===== src/rtl/kelly_pkg.sv =====
// Shared types, sizing constants and helper functions for the Kelly portfolio sizer.
// Optional statistics counters are enabled with KELLY_PORTFOLIO_STATS_EN (see kelly_portfolio.sv).
package kelly_pkg;

    localparam int NUM_STOCKS  = 4;
    localparam int ID_W        = $clog2(NUM_STOCKS);
    localparam int PRICE_W     = 6;
    localparam int NUM_IND     = 3;
    localparam int VOTE_TH     = 2;
    localparam int QTY_W       = 10;
    localparam int CASH_W      = 16;
    localparam int PROFIT_W    = 20;
    localparam int INIT_CASH   = 25000;
    localparam int INIT_SHARES = 100;
    localparam int KP_W        = 7;
    localparam int DIV_W       = QTY_W + KP_W;
    localparam int DIVISOR     = 100;

    typedef enum logic [1:0] {
        ACT_HOLD   = 2'd0,
        ACT_BUY    = 2'd1,
        ACT_SELL   = 2'd2,
        ACT_REJECT = 2'd3
    } act_t;

    typedef enum logic [1:0] {
        S_IDLE   = 2'd0,
        S_DIV    = 2'd1,
        S_COMMIT = 2'd2,
        S_VALUE  = 2'd3
    } state_t;

    // Even-odds Kelly fraction in percent: max(0, 2*min(win,100) - 100).
    function automatic logic [KP_W-1:0] kelly_kp(input logic [6:0] win);
        logic [7:0] w2;
        w2 = (win > 7'd100) ? 8'd200 : {win, 1'b0};
        return (w2 > 8'd100) ? KP_W'(w2 - 8'd100) : '0;
    endfunction

    function automatic int unsigned vote_count(input logic [NUM_IND-1:0] v);
        int unsigned n;
        n = 0;
        for (int i = 0; i < NUM_IND; i++) n += int'(v[i]);
        return n;
    endfunction

    function automatic act_t vote_side(input logic [NUM_IND-1:0] bv,
                                       input logic [NUM_IND-1:0] sv);
        logic b;
        logic s;
        b = vote_count(bv) >= VOTE_TH;
        s = vote_count(sv) >= VOTE_TH;
        if (b && !s) return ACT_BUY;
        if (s && !b) return ACT_SELL;
        return ACT_HOLD;
    endfunction

endpackage


===== src/rtl/kelly_portfolio_if.sv =====
// Record-in / result-out bundle of the Kelly portfolio sizer.
// Handshake: a record transfers on a clock edge where in_valid && in_ready; out_valid is a one-cycle result pulse.
interface kelly_portfolio_if;
    import kelly_pkg::*;

    logic                        in_valid;
    logic                        in_ready;
    logic [ID_W+PRICE_W-1:0]     data_in;
    logic [NUM_IND-1:0]          buy_votes;
    logic [NUM_IND-1:0]          sell_votes;
    logic [6:0]                  win_pct;
    logic                        out_valid;
    logic [1:0]                  out_action;
    logic [ID_W-1:0]             out_stock_id;
    logic [QTY_W-1:0]            out_qty;
    logic [CASH_W-1:0]           cash;
    logic signed [PROFIT_W-1:0]  profit;

    modport master (
        output in_valid, data_in, buy_votes, sell_votes, win_pct,
        input  in_ready, out_valid, out_action, out_stock_id, out_qty, cash, profit
    );

    modport slave (
        input  in_valid, data_in, buy_votes, sell_votes, win_pct,
        output in_ready, out_valid, out_action, out_stock_id, out_qty, cash, profit
    );
endinterface


===== src/rtl/kelly_seq_div.sv =====
// Restoring divider by the constant 100, one quotient bit per cycle.
// The first bit is resolved on the start edge so done rises DW-1 cycles later.
module kelly_seq_div
    import kelly_pkg::*;
(
    input  logic             clk,
    input  logic             rst,
    input  logic             start,
    input  logic [DIV_W-1:0] dividend,
    output logic             done,
    output logic [QTY_W-1:0] quotient
);
    localparam int RW = 8;

    logic [RW-1:0]    rem;
    logic [DIV_W-1:0] q;
    logic [4:0]       cnt;
    logic             busy;

    // Dividend bits shift out of the top of q while quotient bits shift in at the bottom.
    function automatic logic [RW+DIV_W-1:0] div_step(input logic [RW-1:0] r,
                                                     input logic [DIV_W-1:0] d);
        logic [RW-1:0] trial;
        logic          ge;
        trial = {r[RW-2:0], d[DIV_W-1]};
        ge    = trial >= RW'(DIVISOR);
        return {(ge ? trial - RW'(DIVISOR) : trial), d[DIV_W-2:0], ge};
    endfunction

    always_ff @(posedge clk) begin
        if (rst) begin
            rem  <= '0;
            q    <= '0;
            cnt  <= '0;
            busy <= 1'b0;
            done <= 1'b0;
        end else begin
            done <= 1'b0;
            if (start) begin
                {rem, q} <= div_step('0, dividend);
                cnt      <= 5'(DIV_W - 1);
                busy     <= 1'b1;
            end else if (busy) begin
                {rem, q} <= div_step(rem, q);
                cnt      <= cnt - 5'd1;
                if (cnt == 5'd1) begin
                    busy <= 1'b0;
                    done <= 1'b1;
                end
            end
        end
    end

    assign quotient = q[QTY_W-1:0];
endmodule


===== src/rtl/kelly_portfolio.sv =====
// Multi-stock Kelly position sizer: sizes an order, commits it against shared cash, revalues the book.
// Define KELLY_PORTFOLIO_STATS_EN to add saturating trade_count / reject_count outputs.
module kelly_portfolio
    import kelly_pkg::*;
(
    input  logic               clk,
    input  logic               rst,
    kelly_portfolio_if.slave   bus,
    output state_t             dbg_state
`ifdef KELLY_PORTFOLIO_STATS_EN
    , output logic [15:0]      trade_count
    , output logic [15:0]      reject_count
`endif
);
    localparam logic [QTY_W:0]  QTY_MAX  = {1'b0, {QTY_W{1'b1}}};
    localparam logic [CASH_W:0] CASH_MAX = {1'b0, {CASH_W{1'b1}}};
    localparam logic [ID_W:0]   VAL_END  = (ID_W+1)'(NUM_STOCKS);
    localparam logic [ID_W:0]   VAL_LAST = (ID_W+1)'(NUM_STOCKS - 1);

    state_t               st;
    logic [QTY_W-1:0]     holdings   [NUM_STOCKS];
    logic [PRICE_W-1:0]   last_price [NUM_STOCKS];
    logic [ID_W-1:0]      cur_id;
    logic [PRICE_W-1:0]   cur_price;
    act_t                 side;
    act_t                 res_act;
    logic [ID_W:0]        val_idx;
    logic [PROFIT_W-1:0]  acc;

    logic [ID_W-1:0]      acc_id;
    logic [PRICE_W-1:0]   acc_price;
    logic                 accept;
    logic [DIV_W-1:0]     dividend;
    logic                 div_done;
    logic [QTY_W-1:0]     qty;

    assign acc_id    = bus.data_in[ID_W+PRICE_W-1:PRICE_W];
    assign acc_price = bus.data_in[PRICE_W-1:0];
    assign accept    = (st == S_IDLE) && bus.in_valid;
    assign dividend  = DIV_W'(holdings[acc_id]) * DIV_W'(kelly_kp(bus.win_pct));
    assign dbg_state = st;

    kelly_seq_div u_div (
        .clk      (clk),
        .rst      (rst),
        .start    (accept),
        .dividend (dividend),
        .done     (div_done),
        .quotient (qty)
    );

    logic [CASH_W-1:0]   cost;
    logic [QTY_W:0]      buy_sum;
    logic [CASH_W:0]     sell_sum;
    act_t                commit_act;
    logic [CASH_W-1:0]   cash_new;
    logic [QTY_W-1:0]    hold_new;
    logic [PROFIT_W-1:0] term;
    logic [PROFIT_W-1:0] equity;

    // Commit decision; qty*price never exceeds CASH_W bits for these widths.
    always_comb begin
        cost       = CASH_W'(qty) * CASH_W'(cur_price);
        buy_sum    = {1'b0, holdings[cur_id]} + {1'b0, qty};
        sell_sum   = {1'b0, bus.cash} + {1'b0, cost};
        commit_act = ACT_HOLD;
        cash_new   = bus.cash;
        hold_new   = holdings[cur_id];
        if (side != ACT_HOLD && qty != '0) begin
            if (side == ACT_BUY) begin
                if (cost > bus.cash || buy_sum > QTY_MAX) begin
                    commit_act = ACT_REJECT;
                end else begin
                    commit_act = ACT_BUY;
                    cash_new   = bus.cash - cost;
                    hold_new   = holdings[cur_id] + qty;
                end
            end else begin
                if (holdings[cur_id] < qty || sell_sum > CASH_MAX) begin
                    commit_act = ACT_REJECT;
                end else begin
                    commit_act = ACT_SELL;
                    cash_new   = bus.cash + cost;
                    hold_new   = holdings[cur_id] - qty;
                end
            end
        end
    end

    always_comb begin
        term   = PROFIT_W'(holdings[val_idx[ID_W-1:0]]) * PROFIT_W'(last_price[val_idx[ID_W-1:0]]);
        equity = acc + term;
    end

    always_ff @(posedge clk) begin
        if (rst) begin
            st               <= S_IDLE;
            bus.in_ready     <= 1'b1;
            bus.out_valid    <= 1'b0;
            bus.out_action   <= 2'd0;
            bus.out_stock_id <= '0;
            bus.out_qty      <= '0;
            bus.cash         <= CASH_W'(INIT_CASH);
            bus.profit       <= '0;
            for (int i = 0; i < NUM_STOCKS; i++) begin
                holdings[i]   <= QTY_W'(INIT_SHARES);
                last_price[i] <= '0;
            end
            cur_id    <= '0;
            cur_price <= '0;
            side      <= ACT_HOLD;
            res_act   <= ACT_HOLD;
            val_idx   <= '0;
            acc       <= '0;
`ifdef KELLY_PORTFOLIO_STATS_EN
            trade_count  <= '0;
            reject_count <= '0;
`endif
        end else begin
            bus.out_valid <= 1'b0;
            case (st)
                S_IDLE: begin
                    if (bus.in_valid) begin
                        cur_id             <= acc_id;
                        cur_price          <= acc_price;
                        side               <= vote_side(bus.buy_votes, bus.sell_votes);
                        last_price[acc_id] <= acc_price;
                        bus.in_ready       <= 1'b0;
                        st                 <= S_DIV;
                    end
                end
                S_DIV: begin
                    if (div_done) st <= S_COMMIT;
                end
                S_COMMIT: begin
                    res_act          <= commit_act;
                    bus.cash         <= cash_new;
                    holdings[cur_id] <= hold_new;
                    acc              <= PROFIT_W'(cash_new);
                    val_idx          <= '0;
                    st               <= S_VALUE;
`ifdef KELLY_PORTFOLIO_STATS_EN
                    if ((commit_act == ACT_BUY || commit_act == ACT_SELL) && trade_count != 16'hFFFF)
                        trade_count <= trade_count + 16'd1;
                    if (commit_act == ACT_REJECT && reject_count != 16'hFFFF)
                        reject_count <= reject_count + 16'd1;
`endif
                end
                S_VALUE: begin
                    // One extra pass after the last stock lets out_valid drop before in_ready returns.
                    if (val_idx == VAL_END) begin
                        bus.in_ready <= 1'b1;
                        st           <= S_IDLE;
                    end else begin
                        acc     <= equity;
                        val_idx <= val_idx + 1'b1;
                        if (val_idx == VAL_LAST) begin
                            bus.out_valid    <= 1'b1;
                            bus.out_action   <= res_act;
                            bus.out_stock_id <= cur_id;
                            bus.out_qty      <= qty;
                            bus.profit       <= $signed(equity - PROFIT_W'(INIT_CASH));
                        end
                    end
                end
                default: st <= S_IDLE;
            endcase
        end
    end
endmodule


===== src/flat_wrapper.sv =====
// flat-port wrapper written by rule: the top's interface ports become plain ports
module kelly_portfolio_flat import kelly_pkg::*;
  (clk, rst, dbg_state, bus_in_valid, bus_data_in, bus_buy_votes, bus_sell_votes, bus_win_pct, bus_in_ready, bus_out_valid, bus_out_action, bus_out_stock_id, bus_out_qty, bus_cash, bus_profit);
  kelly_portfolio_if bus_i ();
  input  logic clk;
  input  logic rst;
  output state_t dbg_state;
  input wire logic [$bits(bus_i.in_valid)-1:0] bus_in_valid;
  input wire logic [$bits(bus_i.data_in)-1:0] bus_data_in;
  input wire logic [$bits(bus_i.buy_votes)-1:0] bus_buy_votes;
  input wire logic [$bits(bus_i.sell_votes)-1:0] bus_sell_votes;
  input wire logic [$bits(bus_i.win_pct)-1:0] bus_win_pct;
  output wire logic [$bits(bus_i.in_ready)-1:0] bus_in_ready;
  output wire logic [$bits(bus_i.out_valid)-1:0] bus_out_valid;
  output wire logic [$bits(bus_i.out_action)-1:0] bus_out_action;
  output wire logic [$bits(bus_i.out_stock_id)-1:0] bus_out_stock_id;
  output wire logic [$bits(bus_i.out_qty)-1:0] bus_out_qty;
  output wire logic [$bits(bus_i.cash)-1:0] bus_cash;
  output wire logic [$bits(bus_i.profit)-1:0] bus_profit;
  assign bus_i.in_valid = bus_in_valid;
  assign bus_i.data_in = bus_data_in;
  assign bus_i.buy_votes = bus_buy_votes;
  assign bus_i.sell_votes = bus_sell_votes;
  assign bus_i.win_pct = bus_win_pct;
  assign bus_in_ready = bus_i.in_ready;
  assign bus_out_valid = bus_i.out_valid;
  assign bus_out_action = bus_i.out_action;
  assign bus_out_stock_id = bus_i.out_stock_id;
  assign bus_out_qty = bus_i.out_qty;
  assign bus_cash = bus_i.cash;
  assign bus_profit = bus_i.profit;
  kelly_portfolio u_core (.clk(clk), .rst(rst), .bus(bus_i), .dbg_state(dbg_state));
endmodule

===== config.mk =====
export PLATFORM = ihp-sg13g2
export DESIGN_NAME = kelly_portfolio_flat
export DESIGN_NICKNAME = d
export VERILOG_FILES = /design/src/rtl/kelly_pkg.sv /design/src/rtl/kelly_portfolio_if.sv /design/src/rtl/kelly_seq_div.sv /design/src/rtl/kelly_portfolio.sv /design/src/flat_wrapper.sv
export SDC_FILE = /design/constraint.sdc
export NUM_CORES = 1
export LEC_CHECK = 0
export BUFFER_PORTS_ARGS = -buffer_cell sg13g2_buf_2
export CAP_MARGIN = 40
export CORE_ASPECT_RATIO = 1.75
export CORE_UTILIZATION = 59
export DETAILED_ROUTE_END_ITERATION = 10
export PLACE_DENSITY = 0.8
export RECOVER_POWER = 25
export REMOVE_ABC_BUFFERS = 1
export SLEW_MARGIN = 20
export SYNTH_ARGS = -nofsm -noshare
export SYNTH_HDL_FRONTEND = slang
export SYNTH_HIERARCHICAL = 1
export SYNTH_SLANG_ARGS = --single-unit

===== constraint.sdc =====
create_clock -name clk -period 3.7 [get_ports clk]
set_input_delay 0.37 -clock clk [delete_from_list [all_inputs] [get_ports clk]]
set_output_delay 0.37 -clock clk [all_outputs]
set_load 0.02 [all_outputs]

===== ihp-sg13g2_excerpts/config.mk =====
# Some lines of ihp-sg13g2/config.mk
# A value set with ?= is a default, which the design's own settings replace.
export DONT_USE_CELLS += \
sg13g2_lgcp_1 \
sg13g2_sighold \
sg13g2_slgcp_1 \
sg13g2_dfrbp_2
export MIN_ROUTING_LAYER    ?= Metal2
export MAX_ROUTING_LAYER    ?= Metal5

===== ihp-sg13g2_excerpts/tech.lef =====
# Some lines of ihp-sg13g2/lef/sg13g2_tech.lef
LAYER Metal1
  TYPE ROUTING ;
  DIRECTION HORIZONTAL ;
  PITCH 0.42 ;
  WIDTH 0.16 ;
END Metal1
LAYER Metal2
  TYPE ROUTING ;
  DIRECTION VERTICAL ;
  PITCH 0.48 ;
  WIDTH 0.20 ;
END Metal2
LAYER Metal3
  TYPE ROUTING ;
  DIRECTION HORIZONTAL ;
  PITCH 0.42 ;
  WIDTH 0.20 ;
END Metal3
LAYER Metal4
  TYPE ROUTING ;
  DIRECTION VERTICAL ;
  PITCH 0.48 ;
  WIDTH 0.20 ;
END Metal4
LAYER Metal5
  TYPE ROUTING ;
  DIRECTION HORIZONTAL ;
  PITCH 0.42 ;
  WIDTH 0.20 ;
END Metal5
# Some lines of ihp-sg13g2/lef/sg13g2_stdcell.lef
SITE CoreSite
  CLASS CORE ;
  SIZE 0.48 BY 3.78 ;
END CoreSite

===== ihp-sg13g2_excerpts/setRC.tcl =====
# Some lines of ihp-sg13g2/setRC.tcl
# kohm/um and pF/um, for estimates until the routed wires are extracted.
set_layer_rc -layer Metal2 -resistance 2.53519E-03 -capacitance 1.69121E-04
set_layer_rc -layer Metal3 -resistance 1.54329E-03 -capacitance 1.82832E-04
set_layer_rc -layer Metal4 -resistance 6.31424E-04 -capacitance 1.66454E-04
set_layer_rc -layer Metal5 -resistance 6.84051E-04 -capacitance 8.57431E-05
set_wire_rc -signal -resistance 2.07259E-03 -capacitance 1.73072E-04
set_wire_rc -clock -resistance 2.48603E-03 -capacitance 1.44812E-04

===== ihp-sg13g2_excerpts/cells.lib =====
/* Excerpt of the cell library that the flow read, with its values unchanged. It holds, for a
   selection of cell families, the type with the most instances after synthesis (run 1). Some cells
   of the worst setup path after layout (run 1) are included. Some of that path's arcs have their
   delay table, with only the index points near the path's slews and loads. Of an arc's conditions,
   only those that set its delay on the path are kept. Other cells, attributes and tables are
   omitted. */
/* ihp-sg13g2/lib/sg13g2_stdcell_typ_1p20V_25C.lib */
library (sg13g2_stdcell_typ_1p20V_25C) {
  delay_model : table_lookup;
  capacitive_load_unit (1,pf);
  leakage_power_unit : "1pW";
  time_unit : "1ns";
  voltage_unit : "1V";
  nom_temperature : 25;
  nom_voltage : 1.2;
  operating_conditions (sg13g2_stdcell_typ_1p20V_25C) {
    process : 1;
    temperature : 25;
    voltage : 1.2;
  }
  lu_table_template (TIMING_DELAY_7x7ds1) {
    variable_1 : input_net_transition;
    variable_2 : total_output_net_capacitance;
  }
  cell (sg13g2_a21oi_1) {
    area : 9.072;
    cell_leakage_power : 114.477;
    pin (Y) {
      direction : "output";
      function : "!((A1*A2)+B1)";
    }
    pin (A1) {
      direction : "input";
      capacitance : 0.00301392;
      rise_capacitance : 0.00298592;
      fall_capacitance : 0.00304192;
    }
    pin (A2) {
      direction : "input";
      capacitance : 0.00304949;
      rise_capacitance : 0.00309582;
      fall_capacitance : 0.00300316;
    }
    pin (B1) {
      direction : "input";
      capacitance : 0.00287829;
      rise_capacitance : 0.0029488;
      fall_capacitance : 0.00280779;
    }
  }
  cell (sg13g2_and2_1) {
    area : 9.072;
    pin (X) {
      direction : "output";
      function : "(A*B)";
      timing () {
        related_pin : "A";
        timing_sense : positive_unate;
        timing_type : combinational;
        cell_fall (TIMING_DELAY_7x7ds1) {
          index_1 ("0.0186, 0.0966");
          index_2 ("0.001, 0.0234, 0.039");
          values ( \
            "0.0563805, 0.112298, 0.147222", \
            "0.0899375, 0.147249, 0.182314" \
          );
        }
      }
    }
    pin (A) {
      direction : "input";
      capacitance : 0.00254256;
      rise_capacitance : 0.00254437;
      fall_capacitance : 0.00254074;
    }
    pin (B) {
      direction : "input";
      capacitance : 0.00253612;
      rise_capacitance : 0.0025895;
      fall_capacitance : 0.00248274;
    }
  }
  cell (sg13g2_buf_1) {
    area : 7.2576;
    cell_leakage_power : 110.317;
    pin (X) {
      direction : "output";
      function : "A";
    }
    pin (A) {
      direction : "input";
      capacitance : 0.00226339;
      rise_capacitance : 0.00229273;
      fall_capacitance : 0.00223405;
    }
  }
  cell (sg13g2_buf_8) {
    area : 23.5872;
    pin (X) {
      direction : "output";
      function : "A";
      timing () {
        related_pin : "A";
        timing_sense : positive_unate;
        timing_type : combinational;
        cell_fall (TIMING_DELAY_7x7ds1) {
          index_1 ("0.0186, 0.0966, 0.174");
          index_2 ("0.001, 0.1872");
          values ( \
            "0.0630408, 0.128584", \
            "0.100198, 0.166951", \
            "0.124937, 0.193854" \
          );
        }
      }
    }
    pin (A) {
      direction : "input";
      capacitance : 0.00856578;
      rise_capacitance : 0.00870885;
      fall_capacitance : 0.00842272;
    }
  }
  cell (sg13g2_nand2_1) {
    area : 7.2576;
    cell_leakage_power : 81.2456;
    pin (Y) {
      direction : "output";
      function : "!(A*B)";
      timing () {
        related_pin : "B";
        timing_sense : negative_unate;
        timing_type : combinational;
        cell_rise (TIMING_DELAY_7x7ds1) {
          index_1 ("0.0966, 0.174");
          index_2 ("0.001, 0.0234");
          values ( \
            "0.0522366, 0.133473", \
            "0.0659379, 0.1681" \
          );
        }
      }
    }
    pin (A) {
      direction : "input";
      capacitance : 0.00288593;
      rise_capacitance : 0.00292764;
      fall_capacitance : 0.00284422;
    }
    pin (B) {
      direction : "input";
      capacitance : 0.00297812;
      rise_capacitance : 0.00309603;
      fall_capacitance : 0.0028602;
    }
  }
  cell (sg13g2_o21ai_1) {
    area : 9.072;
    cell_leakage_power : 126.64;
    pin (Y) {
      direction : "output";
      function : "!((A1+A2)*B1)";
      timing () {
        related_pin : "A1";
        timing_sense : negative_unate;
        timing_type : combinational;
        cell_rise (TIMING_DELAY_7x7ds1) {
          index_1 ("0.0186, 0.0966");
          index_2 ("0.001, 0.0234");
          values ( \
            "0.0668415, 0.223627", \
            "0.0953483, 0.256032" \
          );
        }
      }
    }
    pin (A1) {
      direction : "input";
      capacitance : 0.00337155;
      rise_capacitance : 0.00346418;
      fall_capacitance : 0.00327892;
    }
    pin (A2) {
      direction : "input";
      capacitance : 0.0033406;
      rise_capacitance : 0.00352754;
      fall_capacitance : 0.00315366;
    }
    pin (B1) {
      direction : "input";
      capacitance : 0.00320963;
      rise_capacitance : 0.00329962;
      fall_capacitance : 0.00311964;
    }
  }
  cell (sg13g2_xor2_1) {
    area : 14.5152;
    pin (X) {
      direction : "output";
      function : "(A^B)";
      timing () {
        related_pin : "A";
        timing_sense : positive_unate;
        timing_type : combinational;
        when : "!B";
        cell_rise (TIMING_DELAY_7x7ds1) {
          index_1 ("0.0186, 0.0966");
          index_2 ("0.001, 0.0234");
          values ( \
            "0.0718354, 0.20564", \
            "0.108702, 0.241829" \
          );
        }
      }
    }
    pin (A) {
      direction : "input";
      capacitance : 0.00574527;
      rise_capacitance : 0.00581365;
      fall_capacitance : 0.00567688;
    }
    pin (B) {
      direction : "input";
      capacitance : 0.00513561;
      rise_capacitance : 0.00521677;
      fall_capacitance : 0.00505445;
    }
  }
}

Word-level counts from Yosys, hierarchy flattened
Memory sizes are Yosys's and may differ from the RTL's. A register that Yosys moved wholly into a read port is not among the register bits.
Index checks and enable logic that the tools add are counted.
{"block": "word_totals", "reg_bits": 120, "latchBits": 0, "mem_bits_rw": 64, "romBits": 0, "input_bits": 24, "output_inout_bits": 54, "wordCells": 161, "n_memories": 2}
{"memory": "u_core.holdings", "depth": 4, "word_bits": 10, "rd": 3, "rd_ports_with_merged_regs": 2, "wr": 4, "line": "kelly_portfolio.sv:21", "rtl": "logic [QTY_W-1:0] holdings [NUM_STOCKS];"}
{"memory": "u_core.last_price", "depth": 4, "word_bits": 6, "rd": 1, "rd_ports_with_merged_regs": 1, "wr": 4, "line": "kelly_portfolio.sv:22", "rtl": "logic [PRICE_W-1:0] last_price [NUM_STOCKS];"}
{"block": "op_classes", "add_sub_neg": 16, "mul": 3, "n_div": 0, "order_cmp": 9, "n_eq_ne": 11, "n_shift": 0, "n_mux": 71, "n_bitwise": 3, "n_reduce_logical": 24}
{"operator": "$add 32x1->32", "count": 2}
{"operator": "$ge 32x2->1 const B", "count": 2}
{"operator": "$mux 16", "count": 4}
{"operator": "$mux 10", "count": 5}
{"operator": "$pmux 20 s2", "count": 1}
{"operator": "$mux 2", "count": 18}
{"operator": "$mux 17", "count": 2}
{"operator": "$mul 10x6->16", "count": 2}
{"operator": "$mux 1", "count": 30}
{"operator": "$add 20x16->20", "count": 1}
{"operator": "$mux 20", "count": 1}
{"operator": "$sub 20x15->20 const B", "count": 1}
{"operator": "$add 16x16->17", "count": 1}
{"operator": "$gt 17x16->1 const B", "count": 1}
{"operator": "$mul 10x7->17", "count": 1}
{"operator": "$add 16x16->16", "count": 1}
{"operator": "$gt 16x16->1", "count": 1}
{"operator": "$sub 16x16->16", "count": 1}
{"operator": "$mux 7", "count": 2}
{"operator": "$sub 7x7->7 const B", "count": 2}
{"operator": "$add 10x10->11", "count": 1}
{"operator": "$gt 11x10->1 const B", "count": 1}
{"operator": "$add 10x10->10", "count": 1}
{"operator": "$lt 10x10->1", "count": 1}
{"operator": "34 further kinds", "count": 54}

Longest topological paths before layout
Gate-level depths: netlist (run 1).
{"block": "logic_depth", "ltp_word": 15, "mapped_depth": 34, "ltp_nobuf": 24}

Modules after synthesis
The synthesis (run 1) kept the hierarchy.
{"mod": "kelly_portfolio", "n_inst": 1, "cells_each": 2835, "area_each_um2": 35033.3, "seq_area_each_um2": 7691.2}
{"mod": "kelly_seq_div", "n_inst": 1, "cells_each": 182, "area_each_um2": 3062.6, "seq_area_each_um2": 1518.7}

Worst setup path before layout (run 1)
Ideal clock, no wire load.
{"block": "synth_path", "kind": "register to register", "start": "register with a tool-made name", "end": "register, netlist name u_core/bus.profit[19]", "setup_ns": 0.126, "arrival_time_ns": 3.527, "required_time_ns": 3.574, "setup_slack_ns": 0.047, "stages_incl_launch_ff": 30, "path_buffers": 7, "synth_period_minus_slack_ns": 3.653, "path_cell_list": "dfrbpq_1 > buf_16 > buf_16 > mux4_1 > buf_4 > nand2_1 > xor2_1 > xor2_1 > xnor2_1 > and3_1 > buf_2 > nor3_1 > nor4_1 > a22oi_1 > nand2b_2 > a221oi_1 > a221oi_1 > buf_8 > or4_1 > a221oi_1 > or2_1 > a21oi_1 > a21oi_1 > buf_4 > and4_1 > buf_2 > o21ai_1 > and3_1 > o21ai_1 > a21oi_2"}

Worst setup path in the final report (run 1)
{"block": "layout_path", "start": "register u_core.u_div.q[3]", "end": "register u_core.acc[14]"}
{"block": "layout_between", "elab_chain_len": 8, "elab_cells_between_ends": 18, "cone_classes": "add/sub (4); mul (1); order compare (4); mux (5); reduce/logical (4)"}
{"element": "from (decl)", "line": "kelly_seq_div.sv:16", "rtl": "logic [DIV_W-1:0] q;"}
{"element": "from (signal assigned)", "line": "kelly_seq_div.sv:40", "rtl": "{rem, q} <= div_step('0, dividend);"}
{"element": "from (signal assigned)", "line": "kelly_seq_div.sv:44", "rtl": "{rem, q} <= div_step(rem, q);"}
{"element": "$mul 10x6->16", "line": "kelly_portfolio.sv:63", "rtl": "cost = CASH_W'(qty) * CASH_W'(cur_price);"}
{"element": "$add 16x16->17", "line": "kelly_portfolio.sv:65", "rtl": "sell_sum = {1'b0, bus.cash} + {1'b0, cost};"}
{"element": "$gt 17x16->1", "line": "kelly_portfolio.sv:79", "rtl": "if (holdings[cur_id] < qty || sell_sum > CASH_MAX) begin"}
{"element": "$logic_or 1x1->1", "line": "kelly_portfolio.sv:79"}
{"element": "$mux 16", "line": "kelly_portfolio.sv:79"}
{"element": "$mux 16", "line": "kelly_portfolio.sv:70", "rtl": "if (side == ACT_BUY) begin"}
{"element": "$mux 16 (*)", "line": "kelly_portfolio.sv:69", "rtl": "if (side != ACT_HOLD && qty != '0) begin"}
{"element": "$pmux 20 s2 (*)", "line": "kelly_portfolio.sv:121", "rtl": "case (st)"}
{"element": "to (signal assigned)", "line": "kelly_portfolio.sv:139", "rtl": "acc <= PROFIT_W'(cash_new);"}
{"element": "to (signal assigned)", "line": "kelly_portfolio.sv:155", "rtl": "acc <= equity;"}
{"element": "to (decl)", "line": "kelly_portfolio.sv:28", "rtl": "logic [PROFIT_W-1:0] acc;"}
Every way passes the cells marked *; elsewhere a longest branch is shown, timed or not.
A chain may end at the register's enable or synchronous reset.

Use of the excerpt's cells after synthesis (run 1)
{"lib_cell": "nand2_1", "count": 487, "area_um2": 3534.5}
{"lib_cell": "o21ai_1", "count": 276, "area_um2": 2503.9}
{"lib_cell": "a21oi_1", "count": 267, "area_um2": 2422.2}
{"lib_cell": "buf_1", "count": 239, "area_um2": 1734.6}
{"lib_cell": "xor2_1", "count": 107, "area_um2": 1553.1}
{"lib_cell": "and2_1", "count": 88, "area_um2": 798.3}
{"lib_cell": "buf_8", "count": 23, "area_um2": 542.5}
{"lib_cell": "other types (35)", "count": 1530, "area_um2": 25006.8}
{"lib_cell": "all cells", "count": 3017, "area_um2": 38095.9}

Cell delays on the worst setup path of the routed design (run 1)
With extracted wires. A load is pins plus wire; the timer also models wire resistance, so a delay can differ from the table's value at that load.
{"block": "layout_path_start", "kind": "register to register", "launch_clock_arrival_ns": 0.2901}
{"lib_cell": "dfrbpq_2", "pins": "CLK to Q", "edges": "rise to rise", "input_wire_delay_ns": 0.0000, "input_transition_ns": 0.0221, "load_cap_pF": 0.0350, "cell_delay_ns": 0.2215, "out_arrival_ns": 0.5116}
{"lib_cell": "buf_1", "pins": "A to X", "edges": "rise to rise", "input_wire_delay_ns": 0.0014, "input_transition_ns": 0.0817, "load_cap_pF": 0.0096, "cell_delay_ns": 0.1018, "out_arrival_ns": 0.6148}
{"lib_cell": "nand2_2", "pins": "B to Y", "edges": "rise to fall", "input_wire_delay_ns": 0.0002, "input_transition_ns": 0.0489, "load_cap_pF": 0.0096, "cell_delay_ns": 0.0623, "out_arrival_ns": 0.6772}
{"lib_cell": "buf_1", "pins": "A to X", "edges": "fall to fall", "input_wire_delay_ns": 0.0001, "input_transition_ns": 0.0441, "load_cap_pF": 0.0083, "cell_delay_ns": 0.0814, "out_arrival_ns": 0.7588}
{"lib_cell": "and2_1", "pins": "A to X", "edges": "fall to fall", "input_wire_delay_ns": 0.0000, "input_transition_ns": 0.0351, "load_cap_pF": 0.0053, "cell_delay_ns": 0.0743, "out_arrival_ns": 0.8331}
{"lib_cell": "o21ai_1", "pins": "A1 to Y", "edges": "fall to rise", "input_wire_delay_ns": 0.0000, "input_transition_ns": 0.0279, "load_cap_pF": 0.0213, "cell_delay_ns": 0.2126, "out_arrival_ns": 1.0458}
{"lib_cell": "buf_1", "pins": "A to X", "edges": "rise to rise", "input_wire_delay_ns": 0.0006, "input_transition_ns": 0.2389, "load_cap_pF": 0.0058, "cell_delay_ns": 0.1304, "out_arrival_ns": 1.1768}
{"lib_cell": "buf_1", "pins": "A to X", "edges": "rise to rise", "input_wire_delay_ns": 0.0001, "input_transition_ns": 0.0404, "load_cap_pF": 0.0035, "cell_delay_ns": 0.0662, "out_arrival_ns": 1.2431}
{"lib_cell": "buf_1", "pins": "A to X", "edges": "rise to rise", "input_wire_delay_ns": 0.0000, "input_transition_ns": 0.0248, "load_cap_pF": 0.0100, "cell_delay_ns": 0.0786, "out_arrival_ns": 1.3217}
{"lib_cell": "o21ai_1", "pins": "A1 to Y", "edges": "rise to fall", "input_wire_delay_ns": 0.0001, "input_transition_ns": 0.0490, "load_cap_pF": 0.0136, "cell_delay_ns": 0.1122, "out_arrival_ns": 1.4340}
{"lib_cell": "nand2_1", "pins": "B to Y", "edges": "fall to rise", "input_wire_delay_ns": 0.0000, "input_transition_ns": 0.0967, "load_cap_pF": 0.0082, "cell_delay_ns": 0.0782, "out_arrival_ns": 1.5123}
{"lib_cell": "xor2_1", "pins": "A to X", "edges": "rise to rise", "input_wire_delay_ns": 0.0001, "input_transition_ns": 0.0582, "load_cap_pF": 0.0136, "cell_delay_ns": 0.1658, "out_arrival_ns": 1.6782}
{"lib_cell": "[... 12 more ...]"}
{"lib_cell": "o21ai_1", "pins": "A1 to Y", "edges": "rise to fall", "input_wire_delay_ns": 0.0002, "input_transition_ns": 0.0458, "load_cap_pF": 0.0108, "cell_delay_ns": 0.0983, "out_arrival_ns": 3.5160}
{"lib_cell": "buf_2", "pins": "A to X", "edges": "fall to fall", "input_wire_delay_ns": 0.0002, "input_transition_ns": 0.0929, "load_cap_pF": 0.0124, "cell_delay_ns": 0.1112, "out_arrival_ns": 3.6273}
{"lib_cell": "buf_8", "pins": "A to X", "edges": "fall to fall", "input_wire_delay_ns": 0.0002, "input_transition_ns": 0.0332, "load_cap_pF": 0.0643, "cell_delay_ns": 0.0896, "out_arrival_ns": 3.7171}
{"lib_cell": "nand2_2", "pins": "A to Y", "edges": "fall to rise", "input_wire_delay_ns": 0.0060, "input_transition_ns": 0.0410, "load_cap_pF": 0.0325, "cell_delay_ns": 0.0757, "out_arrival_ns": 3.7989}
{"lib_cell": "nand2_2", "pins": "B to Y", "edges": "rise to fall", "input_wire_delay_ns": 0.0003, "input_transition_ns": 0.0771, "load_cap_pF": 0.0200, "cell_delay_ns": 0.0966, "out_arrival_ns": 3.8957}
{"lib_cell": "buf_8", "pins": "A to X", "edges": "fall to fall", "input_wire_delay_ns": 0.0004, "input_transition_ns": 0.1102, "load_cap_pF": 0.0831, "cell_delay_ns": 0.1331, "out_arrival_ns": 4.0292}
{"lib_cell": "buf_16", "pins": "A to X", "edges": "fall to fall", "input_wire_delay_ns": 0.0007, "input_transition_ns": 0.0480, "load_cap_pF": 0.0237, "cell_delay_ns": 0.0810, "out_arrival_ns": 4.1109}
{"lib_cell": "buf_8", "pins": "A to X", "edges": "fall to fall", "input_wire_delay_ns": 0.0009, "input_transition_ns": 0.0214, "load_cap_pF": 0.0143, "cell_delay_ns": 0.0690, "out_arrival_ns": 4.1808}
{"lib_cell": "a21oi_2", "pins": "A2 to Y", "edges": "fall to rise", "input_wire_delay_ns": 0.0004, "input_transition_ns": 0.0210, "load_cap_pF": 0.0062, "cell_delay_ns": 0.0672, "out_arrival_ns": 4.2484}
{"lib_cell": "o21ai_1", "pins": "B1 to Y", "edges": "rise to fall", "input_wire_delay_ns": 0.0001, "input_transition_ns": 0.0919, "load_cap_pF": 0.0080, "cell_delay_ns": 0.0851, "out_arrival_ns": 4.3336}
{"lib_cell": "buf_1", "pins": "A to X", "edges": "fall to fall", "input_wire_delay_ns": 0.0001, "input_transition_ns": 0.0947, "load_cap_pF": 0.0049, "cell_delay_ns": 0.0946, "out_arrival_ns": 4.4282}
{"lib_cell": "a21oi_1", "pins": "A1 to Y", "edges": "fall to rise", "input_wire_delay_ns": 0.0000, "input_transition_ns": 0.0272, "load_cap_pF": 0.0019, "cell_delay_ns": 0.0553, "out_arrival_ns": 4.4836}
{"block": "layout_path_end", "arrival_time_ns": 4.4836, "required_time_ns": 3.8828, "setup_slack_ns": -0.6009}

==> results of run 1 <==
[synth_stat cells (2+ instances only)]
master | count | area [um2]
a21o_1 | 82 | 1041
a21oi_1 | 267 | 2422
a21oi_2 | 5 | 72.58
a221oi_1 | 51 | 740.3
a22oi_1 | 77 | 835.3
and2_1 | 88 | 798.3
and3_1 | 21 | 266.7
and4_1 | 6 | 87.09
buf_1 | 239 | 1735
buf_16 | 2 | 90.72
buf_2 | 57 | 517.1
buf_4 | 30 | 435.5
buf_8 | 23 | 542.5
dfrbpq_1 | 188 | 9210
inv_1 | 69 | 375.6
mux2_1 | 62 | 1125
mux2_2 | 3 | 59.88
mux4_1 | 36 | 1372
nand2_1 | 487 | 3534
nand2_2 | 10 | 108.9
nand2b_1 | 61 | 553.4
nand2b_2 | 3 | 43.55
nand3_1 | 77 | 698.5
nand3b_1 | 13 | 165.1
nand4_1 | 23 | 250.4
nor2_1 | 216 | 1568
nor2_2 | 5 | 54.43
nor2b_1 | 62 | 562.5
nor3_1 | 47 | 426.4
nor3_2 | 4 | 65.32
nor4_1 | 13 | 141.5
o21ai_1 | 276 | 2504
or2_1 | 50 | 453.6
or3_1 | 15 | 190.5
or4_1 | 7 | 101.6
tiehi | 2 | 14.52
xnor2_1 | 229 | 3324
xor2_1 | 107 | 1553
[power by group]
| part | total, mW | internal, mW | switching [mW] |
|---|---|---|---|
| Sequential | 2.81 | 2.78 | 0.0323 |
| Clock | 2.74 | 1.92 | 0.816 |
| Combinational | 1.05 | 0.459 | 0.586 |
[final cells by class]
type                            instances  area, um2  share of cell area
Sequential cell                       188       9228              0.1911
Tie cell                              189       1372             0.02840
Clock buffer                           49       2223             0.04602
Clock inverter                          4      21.77           0.0004509
Multi-Input combinational cell       2406      25660              0.5314
Timing Repair Buffer                 1061       9408              0.1948
Inverter                               69      377.4            0.007815
[routing by layer]
layer   part of all wire  global-route usage  vias to the layer above
Metal1                 -                   -                    12045
Metal2              0.47              0.4411                    11989
Metal3              0.29              0.1652                     2841
Metal4              0.24             0.07598                       57
Metal5            0.0015                   0                        -
[worst max-delay path: cells and delay by family (launching register included)]
family / cells / cell delay (ns)
compound gates: 12 / 1.40
buf+inv: 13 / 1.28
simple gates: 8 / 0.86
xor+xnor: 2 / 0.43
flops: 1 / 0.22
[layout by cell type (no fill, tap or decap), types with 11 or more instances in the layout]
cell type    n
and2_1      87
buf_8       65
dfrbpq_1   178
inv_1       72
a221oi_1    51
nand4_1     23
nand3b_1    13
nor2_2      22
a22oi_1     77
xnor2_1    229
buf_2      141
mux4_1      36
a21oi_2     37
xor2_1     107
o21ai_1    276
nand2b_1    58
buf_16      56
buf_1      831
or2_1       50
nand3_1     77
a21oi_1    235
nor3_1      40
nor3_2      11
and3_1      18
nor2b_1     60
or3_1       15
nor2_1     199
buf_4       17
tiehi      188
nand2_2     46
nand2_1    451
mux2_1      61
a21o_1      80
[cells by family (layout without fill, tap and decap cells)]
group,count (synthesis),count (layout)
buffers and inverters,420,1183
muxes,101,101
DFF,188,188
xor gates and xnor gates,336,336
and+or+nand+nor,1210,1210
other,3,189
AOI/OAI and AO/OA,759,759
[state kept, by name, summed over array words and instances (netlist names), named ones only]
signal	flops
u_core/side	2
u_core/bus.cash	16
u_core/dbg_state	2
u_core/u_div/rem	7
u_core/u_div/busy	1
u_core/cur_price	6
u_core/u_div/cnt	5
u_core/bus.out_stock_id	2
u_core/u_div/done	1
u_core/bus.profit	20
u_core/last_price	24
u_core/holdings	40
u_core/bus.out_qty	10
u_core/bus.out_valid	1
u_core/val_idx	3
u_core/res_act	2
u_core/bus.out_action	2
u_core/cur_id	2
u_core/bus.in_ready	1
u_core/acc	20
u_core/u_div/q	17
[stage by stage]
step           std cells  hold WS, ns  worst slack (ns)
4_1_cts             3903       0.1635           -0.1362
2_1_floorplan       2852       0.2675           -0.6124
3_5_place_dp        3677       0.2882           -0.3841
3_3_place_gp        3676       0.2807           -0.1706
5_1_grt             3966       0.1689           -0.7816
6_report            3966       0.2583           -0.6009
[worst paths after layout]
path	slack [ns]	start	cells past startpoint	to
worst min register to register	0.29	u_core/bus.profit[8]	2	u_core/bus.profit[8]
worst max-delay path	-0.60	u_core/u_div/q[3]	35	u_core/acc[14]
worst min-delay path	0.26	bus_in_valid	3	u_core/dbg_state[0]
worst max register to register	-0.60	u_core/u_div/q[3]	35	u_core/acc[14]
[timing repair]
item / 4_1_cts / 5_1_grt
setup buffers: 176 / 113
gates resized for setup: 100 / 147
setup endpoints to repair: 79 / 89
pin swaps: 148 / 167
==> impl_metrics.py, run 1 <==
metrics = {
    "floorplan": {
        "die_x_um": 227.1,
        "rows": 88,
        "num_io_pins": 78,
        "die_h_um": 371.2,
        "tapCellCount": 0,
        "core_region_area_mm2": 0.06371,
        "dieArea_mm2": 0.08429,
        "initial_core_util": 0.5980,
    },
    "critical_path": {
        "crit_top_cell": "buf_1",
        "endpoint_kind": "flip-flop",
        "cpPeakStageDelay_ns": 0.26,
        "critical_path_arrival_ns": 4.48,
        "worst-path-max-fanout": 7,
        "crit_path_start_kind": "flip-flop",
        "critPathRequiredTime_ns": 3.88,
        "crit_type": "reg -> reg",
        "cp_slowest_cell": "xor2_1",
    },
    "final_layout": {
        "areaGrowthSynthToFinish_pct": 26.76,
        "layout.nets": 3988,
        "fill_cells": 2693,
        "num_antenna_cells": 0,
        "drive_gt1_frac": 0.1087,
        "design_area_mm2": 0.04829,
        "utilization": 0.7580,
    },
    "cts": {
        "cts_tree": "built",
        "clockBufferDepth": 3,
        "clock-root-buffer": "buf_16",
        "path_clk_slew_ns": 0.02,
        "cts.sinks": 188,
        "postCtsHoldBufs": 0,
        "worstSkewPairLatency_ns": 0.31,
        "h-tree-depth": 5,
        "cts_inserted_buffers": 49,
    },
    "global_routing": {
        "gr-total-overflow": 0,
        "grt_max_degree": 17,
        "grt_pass1_vias": 22899,
        "antenna_found_initial": 0,
        "grt_pass1_wl_mm": 158.5,
        "track_usage": 0.1613,
    },
    "power": {
        "peakVddDrop_mv": 4.636,
        "powerDensity_mw_per_mm2": 136.6,
        "cellLeakagePower_nw": 1336,
        "power.total_mw": 6.598,
    },
    "hold_path": {
        "hp-class": "in -> reg",
    },
    "route": {
        "antenna_left": 0,
        "viasPerCell": 6.791,
        "wl_metal4_mm": 26.88,
        "dr.pass1.iters": 9,
        "routed_wl_mm": 112.9,
        "routed-wl-metal3_mm": 33.19,
        "drt_iter0_markers": 3023,
        "wl_metal2_mm": 52.64,
        "vias": 26932,
        "drt-wirelength-per-cell_um": 28.46,
        "drc": 0,
    },
    "place": {
        "gp_congestion": 0.5183,
        "placed_area_mm2": 0.04290,
        "place_hpwl_mm": 78.74,
        "portBuffers": 77,
    },
    "sta": {
        "max_freq_ghz": 0.2325,
        "setup_violations": 84,
        "fin_ws_ns": -0.6009,
        "worst_pin_slew_ns": 0.8194,
        "drv_fanout": 1,
        "fin_crit_ns": 4.301,
        "slew_violations": 0,
        "fin_crit_sh": 1.162,
        "rsz0062_at_grt": "true",
        "finalHoldViolations": 0,
        "setup_tns_ns": -38.24,
        "relSlewSlack": 0.6732,
        "fin_skew_ns": 0.02311,
    },
    "run": {
        "maxCapViolCount": 0,
    },
    "yosys": {
        "ys_ff_latch": 188,
        "syn_area_per_cell_um2": 12.63,
        "ys_warn_count": 5,
        "ys.flop_type": "dfrbpq_1",
        "synth.distinct_cells": 42,
        "synthXorXnorAreaFrac": 0.1280,
        "synth_comb_area_leader": "simple AND/OR/NAND/NOR gates",
        "synth_compound_area_frac": 0.2003,
        "synth_area_mm2": 0.03810,
        "synth.area.mux_share": 0.06711,
        "synth_cells": 3017,
        "ys_seq_area_frac": 0.2418,
        "yosys.area_share.simple": 0.2652,
    },
    "status": {
        "outcome": "complete, but fails checks",
        "violations": "fanout limit, setup timing",
    },
}
No activity file was read; power rests on OpenSTA's default activity.
==> run 2, diff against run 1 <==
Settings changed: SETUP_SLACK_MARGIN set to 0.15.
==> run 2 against run 1 <==
The run still ends with fanout limit, setup timing unresolved. Die area unchanged. Total power decreased by 0.70%. Final cell count decreased by 0.15%. Maximum frequency increased by 1.5%. Clock power about the same. Core utilization decreased by 0.46 points. Flip-flop and latch count unchanged. Critical path type unchanged. Count of clock-buffer cells in the layout unchanged. Critical endpoint is now u_core/acc[15]. Largest cell class unchanged. Setup slack improved by 0.063 ns. Highest routed layer unchanged.
==> impl_metrics.py, run 2 (synthesis results as in run 1) <==
metrics = {
    "status": {
        "outcome": "complete, but fails checks",
        "violations": "fanout limit, setup timing",
    },
    "sta": {
        "max_freq_ghz": 0.2360,
        "setup_tns_ns": -28.40,
        "finalHoldViolations": 0,
        "drv_fanout": 1,
        "fin_ws_ns": -0.5380,
        "setup_violations": 84,
        "fin_skew_ns": 0.01873,
        "fin_crit_ns": 4.238,
        "fin_crit_sh": 1.145,
        "holdWs_ns": 0.2626,
        "slew_violations": 0,
        "worst_pin_slew_ns": 0.8560,
        "relSlewSlack": 0.6586,
        "rsz0062_at_grt": "true",
    },
    "final_layout": {
        "regMostFlops": "u_core/holdings",
        "seqCellArea_mm2": 0.009224,
        "num_antenna_cells": 0,
        "design_area_mm2": 0.04800,
        "multi_input_area_mm2": 0.02566,
        "top_regs": "u_core/holdings x40, u_core/last_price x24",
        "final_common_cell": "buf_1",
        "largest_reg_flops": 40,
        "drive_gt1_frac": 0.1058,
        "layout.nets": 3982,
        "fill_cells": 2760,
        "areaGrowthSynthToFinish_pct": 25.98,
        "final_cell_mix": "buf_1, nand2_1, o21ai_1",
        "utilization": 0.7534,
    },
    "floorplan": {
        "num_io_pins": 78,
        "initial_core_util": 0.5980,
        "tapCellCount": 0,
        "core_region_area_mm2": 0.06371,
        "dieArea_mm2": 0.08429,
        "rows": 88,
        "die_x_um": 227.1,
        "die_h_um": 371.2,
    },
    "critical_path": {
        "crit_path_start_kind": "flip-flop",
        "crit_type": "reg -> reg",
        "startpoint": "u_core/u_div/q[2]",
        "critical_path_arrival_ns": 4.41,
        "crit_top_cell": "buf_1",
        "critPathRequiredTime_ns": 3.87,
        "worst-path-max-fanout": 6,
        "r2r_start": "u_core/u_div/q[2]",
        "cp_slowest_cell": "dfrbpq_2",
        "cpPeakStageDelay_ns": 0.22,
        "endpoint_kind": "flip-flop",
    },
    "power": {
        "cellLeakagePower_nw": 1334,
        "power_frac_seq": 0.429,
        "p_sw_mw": 1.411,
        "peakVddDrop_mv": 5.420,
        "powerDensity_mw_per_mm2": 136.5,
        "clkPwrFrac": 0.417,
        "sw_frac_of_total": 0.2154,
        "p_int_mw": 5.139,
        "pwr-share-comb": 0.154,
    },
    "hold_path": {
        "hp-class": "in -> reg",
        "hold_start": "bus_in_valid",
    },
    "global_routing": {
        "gr-total-overflow": 0,
        "grt_max_degree": 17,
        "grt_pass1_wl_mm": 156.6,
        "antenna_found_initial": 0,
        "track_usage": 0.1591,
        "grt_pass1_vias": 22618,
    },
    "place": {
        "dp_worst_setup_slack_ns": -0.3841,
        "place_hpwl_mm": 78.74,
        "portBuffers": 77,
        "placed_area_mm2": 0.04290,
        "gp_congestion": 0.5183,
    },
    "cts": {
        "worstSkewPairLatency_ns": 0.31,
        "h-tree-depth": 5,
        "cts_tree": "built",
        "cts_inserted_buffers": 49,
        "clockBufferDepth": 3,
        "cts.sinks": 188,
        "path_clk_slew_ns": 0.02,
        "clock-root-buffer": "buf_16",
    },
    "run": {
        "maxCapViolCount": 0,
    },
    "route": {
        "dr.pass1.iters": 5,
        "vias": 26263,
        "drt_iter0_markers": 2992,
        "antenna_left": 0,
        "routed_wl_mm": 108.1,
        "drt-wirelength-per-cell_um": 27.31,
        "viasPerCell": 6.632,
        "drc": 0,
    },
}
## run 2: worst max-delay path, delay by kind of cell, from the launching register on
family | cells | cell delay (ns)
buffers and inverters | 19 | 1.64
AOI/OAI and AO/OA | 15 | 1.67
DFF | 1 | 0.22
and+or+nand+nor | 5 | 0.58
## run 2: final timing paths
check                                             to  slack, ns  cells past startpoint
worst max register to register        u_core/acc[15]      -0.54                     39
worst min register to register  u_core/bus.profit[8]       0.29                      2
worst max-delay path                  u_core/acc[15]      -0.54                     39
worst min-delay path             u_core/dbg_state[0]       0.26                      3
## run 2: metal layers
metal / track usage / wire (um)
Metal2: 0.4383 / 51810
Metal5: 0 / 202
Metal4: 0.07249 / 24290
Metal3: 0.1623 / 31850
## run 2: timing repair
| action | in CTS | in global routing |
|---|---|---|
| hold buffers | 0 | 0 |
| pin swaps | 159 | 124 |
| gates resized for setup | 121 | 111 |
| setup buffers | 157 | 73 |
| endpoints found under the setup margin | 82 | 90 |
## run 2: power by group through the flow
stage / registers, mW / logic, mW / clock network (mW)
after floorplan: 2.84 / 0.473 / 0
after global placement: 2.83 / 0.808 / 0
after detailed placement: 2.83 / 0.839 / 0
after CTS: 2.81 / 0.923 / 2.73
after global routing: 2.81 / 1.08 / 2.83
final: 2.81 / 1.01 / 2.73
## run 2: layout make-up
| type | count | share of cell area |
|---|---|---|
| Inverter | 69 | 0.007825 |
| Clock buffer | 49 | 0.04631 |
| Sequential cell | 188 | 0.1922 |
| Clock inverter | 4 | 0.0004536 |
| Tie cell | 189 | 0.02858 |
| Multi-Input combinational cell | 2406 | 0.5347 |
| Timing Repair Buffer | 1055 | 0.1900 |
## run 2: metrics by stage
step / power (mW) / instances
detailed placement: 3.668 / 3677
floorplan: 3.314 / 2852
finish: 6.551 / 3960
global placement: 3.635 / 3676
global route: 6.718 / 3960
CTS: 6.461 / 3887
